[src/rtl/i2s_target_tx.sv]
// I2S target transmitter: follows an external SCK/WS pair and shifts stereo samples out MSB-first.
// Optional build macro I2S_TX_UNDERRUN_REPEAT_EN: on underrun, resend the last loaded pair instead of zeros.
module i2s_target_tx #(
  parameter int DATA_WIDTH = 24,
  parameter int CNT_WIDTH  = 16
) (
  input  logic                  lmmi_clk_i,
  input  logic                  reset_n_i,
  input  logic                  conf_en_i,
  input  logic                  i2s_sck_i,
  input  logic                  i2s_ws_i,
  output logic                  i2s_sd_o,
  input  logic [DATA_WIDTH-1:0] sample_l_i,
  input  logic [DATA_WIDTH-1:0] sample_r_i,
  input  logic                  sample_valid_i,
  output logic                  sample_ready_o,
  output logic                  underrun_o,
  output logic [CNT_WIDTH-1:0]  underrun_cnt_o,
  output logic                  aligned_o
);

  localparam int BW = $clog2(DATA_WIDTH + 1);
  localparam logic [BW-1:0] BITS_L = BW'(DATA_WIDTH);

  typedef enum logic [1:0] {
    ST_IDLE  = 2'd0,
    ST_LEFT  = 2'd1,
    ST_RIGHT = 2'd2
  } state_t;

  logic                  sck_meta_q, sck_sync_q, sck_hist_q;
  logic                  ws_meta_q, ws_sync_q, ws_hist_q;
  logic                  ws_cap_q, ws_cap_d;
  state_t                state_q, state_d;
  logic [DATA_WIDTH-1:0] buf_l_q, buf_l_d, buf_r_q, buf_r_d;
  logic                  buf_full_q, buf_full_d;
  logic [DATA_WIDTH-1:0] sh_l_q, sh_l_d, sh_r_q, sh_r_d;
  logic [BW-1:0]         bit_cnt_q, bit_cnt_d;
  logic                  sd_q, sd_d;
  logic                  underrun_q, underrun_d;
  logic [CNT_WIDTH-1:0]  cnt_q, cnt_d;
  logic                  run_q;
`ifdef I2S_TX_UNDERRUN_REPEAT_EN
  logic [DATA_WIDTH-1:0] last_l_q, last_l_d, last_r_q, last_r_d;
`endif

  logic sck_rise_s, sck_fall_s, ws_start_s, left_start_s, right_start_s;
  logic ready_s, accept_s;

  assign sck_rise_s    = sck_sync_q & ~sck_hist_q;
  assign sck_fall_s    = ~sck_sync_q & sck_hist_q;
  // WS history is time-aligned with the SCK history, i.e. WS as it was when SCK rose.
  assign ws_start_s    = sck_rise_s & (ws_hist_q != ws_cap_q);
  assign left_start_s  = ws_start_s & ~ws_hist_q;
  assign right_start_s = ws_start_s & ws_hist_q;

  // run_q keeps ready low while reset is asserted even if the enable is high.
  assign ready_s  = conf_en_i & run_q & ~buf_full_q;
  assign accept_s = sample_valid_i & ready_s;

  assign sample_ready_o = ready_s;
  assign i2s_sd_o       = sd_q;
  assign underrun_o     = underrun_q;
  assign underrun_cnt_o = cnt_q;
  assign aligned_o      = (state_q != ST_IDLE);

  // Next-state, buffer, shifter and serial-data computation.
  always_comb begin
    ws_cap_d   = ws_cap_q;
    state_d    = state_q;
    buf_l_d    = buf_l_q;
    buf_r_d    = buf_r_q;
    buf_full_d = buf_full_q;
    sh_l_d     = sh_l_q;
    sh_r_d     = sh_r_q;
    bit_cnt_d  = bit_cnt_q;
    sd_d       = sd_q;
    underrun_d = 1'b0;
    cnt_d      = cnt_q;
`ifdef I2S_TX_UNDERRUN_REPEAT_EN
    last_l_d   = last_l_q;
    last_r_d   = last_r_q;
`endif

    if (sck_rise_s) begin
      ws_cap_d = ws_hist_q;
    end else begin
      ws_cap_d = ws_cap_q;
    end

    if (accept_s) begin
      buf_l_d    = sample_l_i;
      buf_r_d    = sample_r_i;
      buf_full_d = 1'b1;
    end else begin
      buf_full_d = buf_full_q;
    end

    if (!conf_en_i) begin
      state_d   = ST_IDLE;
      sh_l_d    = '0;
      sh_r_d    = '0;
      bit_cnt_d = '0;
      sd_d      = 1'b0;
    end else begin
      case (state_q)
        ST_IDLE: begin
          sd_d = 1'b0;
          if (left_start_s) state_d = ST_LEFT;
          else              state_d = ST_IDLE;
        end
        ST_LEFT: begin
          if (right_start_s) state_d = ST_RIGHT;
          else               state_d = ST_LEFT;
        end
        ST_RIGHT: begin
          if (left_start_s) state_d = ST_LEFT;
          else              state_d = ST_RIGHT;
        end
        default: state_d = ST_IDLE;
      endcase

      if (left_start_s) begin
        bit_cnt_d = '0;
        if (buf_full_q) begin
          sh_l_d     = buf_l_q;
          sh_r_d     = buf_r_q;
          buf_full_d = 1'b0;
`ifdef I2S_TX_UNDERRUN_REPEAT_EN
          last_l_d   = buf_l_q;
          last_r_d   = buf_r_q;
`endif
        end else begin
`ifdef I2S_TX_UNDERRUN_REPEAT_EN
          sh_l_d = last_l_q;
          sh_r_d = last_r_q;
`else
          sh_l_d = '0;
          sh_r_d = '0;
`endif
          underrun_d = 1'b1;
          if (cnt_q != {CNT_WIDTH{1'b1}}) cnt_d = cnt_q + CNT_WIDTH'(1);
          else                            cnt_d = cnt_q;
        end
      end else if (right_start_s && (state_q == ST_LEFT)) begin
        bit_cnt_d = '0;
      end else if (sck_fall_s && (state_q != ST_IDLE)) begin
        // Past the word length the shifter is exhausted; pad the slot with zeros.
        if (bit_cnt_q < BITS_L) begin
          bit_cnt_d = bit_cnt_q + BW'(1);
          if (state_q == ST_LEFT) begin
            sd_d   = sh_l_q[DATA_WIDTH-1];
            sh_l_d = {sh_l_q[DATA_WIDTH-2:0], 1'b0};
          end else begin
            sd_d   = sh_r_q[DATA_WIDTH-1];
            sh_r_d = {sh_r_q[DATA_WIDTH-2:0], 1'b0};
          end
        end else begin
          sd_d = 1'b0;
        end
      end else begin
        bit_cnt_d = bit_cnt_q;
      end
    end
  end

  // Synchronisers and all state registers.
  always_ff @(posedge lmmi_clk_i or negedge reset_n_i) begin
    if (!reset_n_i) begin
      sck_meta_q <= 1'b0;
      sck_sync_q <= 1'b0;
      sck_hist_q <= 1'b0;
      ws_meta_q  <= 1'b0;
      ws_sync_q  <= 1'b0;
      ws_hist_q  <= 1'b0;
      ws_cap_q   <= 1'b0;
      state_q    <= ST_IDLE;
      buf_l_q    <= '0;
      buf_r_q    <= '0;
      buf_full_q <= 1'b0;
      sh_l_q     <= '0;
      sh_r_q     <= '0;
      bit_cnt_q  <= '0;
      sd_q       <= 1'b0;
      underrun_q <= 1'b0;
      cnt_q      <= '0;
      run_q      <= 1'b0;
`ifdef I2S_TX_UNDERRUN_REPEAT_EN
      last_l_q   <= '0;
      last_r_q   <= '0;
`endif
    end else begin
      sck_meta_q <= i2s_sck_i;
      sck_sync_q <= sck_meta_q;
      sck_hist_q <= sck_sync_q;
      ws_meta_q  <= i2s_ws_i;
      ws_sync_q  <= ws_meta_q;
      ws_hist_q  <= ws_sync_q;
      ws_cap_q   <= ws_cap_d;
      state_q    <= state_d;
      buf_l_q    <= buf_l_d;
      buf_r_q    <= buf_r_d;
      buf_full_q <= buf_full_d;
      sh_l_q     <= sh_l_d;
      sh_r_q     <= sh_r_d;
      bit_cnt_q  <= bit_cnt_d;
      sd_q       <= sd_d;
      underrun_q <= underrun_d;
      cnt_q      <= cnt_d;
      run_q      <= 1'b1;
`ifdef I2S_TX_UNDERRUN_REPEAT_EN
      last_l_q   <= last_l_d;
      last_r_q   <= last_r_d;
`endif
    end
  end

endmodule

[config.mk]
export PLATFORM = ihp-sg13g2
export DESIGN_NAME = i2s_target_tx
export DESIGN_NICKNAME = d
export VERILOG_FILES = /design/src/rtl/i2s_target_tx.sv
export SDC_FILE = /design/constraint.sdc
export NUM_CORES = 1
export LEC_CHECK = 0
export BUFFER_PORTS_ARGS = -buffer_cell sg13g2_buf_4
export CAP_MARGIN = 20
export CORE_UTILIZATION = 27
export CTS_CLUSTER_DIAMETER = 30
export CTS_CLUSTER_SIZE = 4
export DETAILED_ROUTE_END_ITERATION = 8
export PLACE_DENSITY_LB_ADDON = 0.25
export SKIP_LAST_GASP = 1
export SYNTH_ARGS = -nofsm -noshare
export SYNTH_HDL_FRONTEND = slang
export SYNTH_SLANG_ARGS = --single-unit
[constraint.sdc]
create_clock -name lmmi_clk_i -period 1.4 [get_ports lmmi_clk_i]
set_clock_uncertainty 0.15 [all_clocks]
set_input_delay 0.07 -clock lmmi_clk_i [delete_from_list [all_inputs] [get_ports lmmi_clk_i]]
set_output_delay 0.07 -clock lmmi_clk_i [all_outputs]
set_load 0.05 [all_outputs]
==> impl_metrics.py <==
metrics = {
    "cts": {
        "insertion_delay_ns": 0.36,
        "cts-root-buf": "buf_8",
        "path_clk_slew_ns": 0.02,
        "clock_path_buffers": 3,
        "h-tree-depth": 5,
        "clkSinkCount": 130,
        "cts_tree": "done",
        "numCtsBuffers": 49,
    },
    "grt": {
        "grt_pass1_wl_um": 31900,
        "grt_start_max_net_pins": 17,
        "grt-ovfl-total": 0,
        "grt_usage_pct": 4.99,
        "grt_antenna_before_repair": 0,
        "grt_pass1_vias": 4937,
    },
    "floorplan": {
        "initial_utilization_pct": 27.7,
        "die_y_um": 233,
        "die_w_um": 233,
        "num_rows": 51,
        "tap_cells": 0,
        "fp.coreArea_um2": 38000,
        "dieArea_um2": 54100,
        "io_pins": 74,
    },
    "logic_synthesis": {
        "ys_warn_count": 1,
        "synth_cell_types": 34,
        "synthTopCellsByArea": "dfrbpq_1 (60%), mux2_1 (10%), a22oi_1 (4.9%)",
        "syn_inst": 489,
        "synth-seq-cells": 130,
        "yosysTopAreaCellShare_pct": 60.4,
        "synth_area_um2": 10500,
        "synth.most_common_cell": "dfrbpq_1",
        "yosysTopAreaCell": "dfrbpq_1",
        "syn_nets": 543,
        "ys_seq_area_share_pct": 60.4,
        "ys.flop_type": "dfrbpq_1",
        "post_synth.cell_area_avg_um2": 21.6,
        "ys_top_cells_by_count": "dfrbpq_1 (130), mux2_1 (58), a21oi_1 (54)",
    },
    "timing": {
        "fanout_violations": 1,
        "holdWs_ns": 0.0287,
        "setup_viol": 0,
        "setup_slack_ns": 0.0840,
        "drv_slew": 0,
        "fin_crit_sh_pct": 94.0,
        "hold_violations": 0,
        "tightestPinTransition_ns": 0.298,
        "fmax_mhz": 760,
        "relSlewSlack_pct": 88.1,
        "min_period_ns": 1.32,
    },
    "worst_setup_path": {
        "reg2regPathDepth": 7,
        "crit_arrival_ns": 1.40,
        "timing.rr.start": "sck_sync_q",
        "required_ns": 1.48,
        "path_class": "reg2reg",
        "critPathCaptureType": "register",
        "reg2reg_slack_ns": 0.08,
        "critPathLaunchType": "register",
        "reg2reg_to": "sh_r_q[9]",
        "cp_max_fo": 8,
    },
    "routing": {
        "drt_iter0_drc": 197,
        "antenna_left": 0,
        "drt-total-wl_um": 20000,
        "vias": 4468,
        "drc_errors": 0,
        "via_per_inst": 6.25,
        "first_pass_iters": 4,
        "wl_per_cell_um": 27.9,
    },
    "hold_path": {
        "min_from": "i2s_sck_i",
        "hold_class": "in2reg",
        "min_to": "sck_meta_q",
        "holdPathStages": 2,
    },
    "placed_design": {
        "gp_congestion": 0.510,
        "io_buffers": 73,
        "hpwl_um": 14600,
        "post-place-ws_ns": -0.121,
    },
    "power_and_ir_drop": {
        "p_leak_nw": 1610,
        "vdd_drop_max_mv": 15.4,
        "powerDensity_nw_per_um2": 870,
    },
    "status": {
        "violations": "fanout limit",
        "status": "complete, but fails checks",
    },
    "layout": {
        "fin_nets": 769,
        "area_growth_pct": 35.6,
        "drive_gt1_share_pct": 23.8,
        "n_antenna_cell": 0,
    },
    "flow_run": {
        "maxCapViolCount": 0,
    },
}
==> state kept, by name, summed over array words and instances, names as in the netlist <==
signal,cells
bit_cnt_q,5
buf_full_q,1
buf_l_q,24
buf_r_q,24
i2s_sd_o,1
run_q,1
sck_hist_q,1
sck_meta_q,1
sck_sync_q,1
sh_l_q,24
sh_r_q,24
state_q,2
underrun_cnt_o,16
underrun_o,1
ws_cap_q,1
ws_hist_q,1
ws_meta_q,1
ws_sync_q,1
==> worst max path at each step <==
stage / from / to / slack (ns) / cells past startpoint
finish: sck_sync_q / sh_r_q[9] / 0.08 / 7
global route: sck_sync_q / sh_l_q[20] / -0.004 / 6
CTS: sck_sync_q / sh_r_q[9] / 0.02 / 7
detailed placement: sck_sync_q / sh_r_q[6] / -0.12 / 7
global placement: ws_cap_q / sh_r_q[21] / 0.03 / 6
floorplan: underrun_cnt_o[0] / underrun_cnt_o[12] / 0.02 / 5
==> through the flow <==
| step | total power (W) | util [%] | setup TNS, ns | cell area [um^2] | instances |
|---|---|---|---|---|---|
| finish | 0.0124 | 37.6 | 0 | 14300 | 715 |
| global placement | 0.00761 | 31.1 | 0 | 11800 | 605 |
| global route | 0.0129 | 37.6 | -0.00447 | 14300 | 715 |
| detailed placement | 0.00763 | 31.1 | -0.835 | 11800 | 607 |
| floorplan | 0.00718 | - | 0 | 10500 | 489 |
| CTS | 0.0125 | 37.5 | 0 | 14200 | 714 |
==> report_power, final <==
part / total [W] / internal (W) / switching, W
sequential: 0.00656 / 0.00621 / 0.000343
combinational: 0.00113 / 0.000701 / 0.000427
clock: 0.00474 / 0.00338 / 0.00136
total: 0.0124 / 0.0103 / 0.00213
==> layer usage <==
layer / up-vias / global-route usage (%) / part of all wire (%) / wire length [um]
Metal1: 2351 / - / - / -
Metal2: 2069 / 11.6 / 52 / 10300
Metal3: 46 / 8.64 / 47 / 9440
Metal4: 2 / 0 / 0.90 / 180
Metal5: - / 0 / 0.010 / 2
==> kinds of logic (layout without fill, tap and decap cells) <==
kind of cell              count (synthesis)  in the layout  synth area share (%)
muxes                                    58             58                  9.99
AOI/OAI and AO/OA                       117            117                  11.1
DFF                                     130            130                  60.4
xor gates and xnor gates                  6              6                 0.827
buffers and inverters                    52            278                  6.03
other                                     1              1                0.0689
and+or+nand+nor                         125            125                  11.6
==> critical path, stage by stage, from the launching register on <==
cell and delay, ns:
dfrbpq_2 0.20, nor2b_2 0.15, and4_1 0.20, buf_8 0.10
buf_4 0.09, buf_4 0.11, a22oi_1 0.07, a21oi_1 0.10
==> timing repair <==
action                                  CTS  global route
endpoints found under the setup margin    8            51
hold buffers                             53             0
hold endpoints to repair                 85             0
resized for setup                         3             7
pin swaps                                 0             1
setup buffers                             3             1
==> layout make-up <==
class / count / area [um^2]
fill: 2298 / 23700
sequential: 130 / 6370
multi-input combinational: 306 / 3540
timing repair buffer: 217 / 2790
clock buffer: 49 / 1500
inverter: 10 / 67.1
clock inverter: 2 / 10.9
tie: 1 / 7.26
==> cells in the final DEF, fill, tap and decap left out <==
cell type and instances:
dfrbpq_1 128, buf_4 80, mux2_1 58, buf_1 57, a21oi_1 54, dlygate4sd3_1 53
nor3_1 50, a22oi_1 48, buf_8 40, buf_2 20, buf_16 16, nand3_1 13
inv_1 11, nand2_1 11, nor2_1 9, o21ai_1 9, nand4_1 8, a21o_1 6
nand2b_1 5, and2_1 5, xor2_1 4, and4_1 4, nor2b_2 3, nand2b_2 3
nor4_2 3, and3_1 3, nor2b_1 2, xnor2_1 2, nor4_1 2, dfrbpq_2 2
nand3b_1 1, inv_8 1, and3_2 1, or2_1 1, nor3_2 1, tiehi 1
Power figures use the tool's default switching activity.
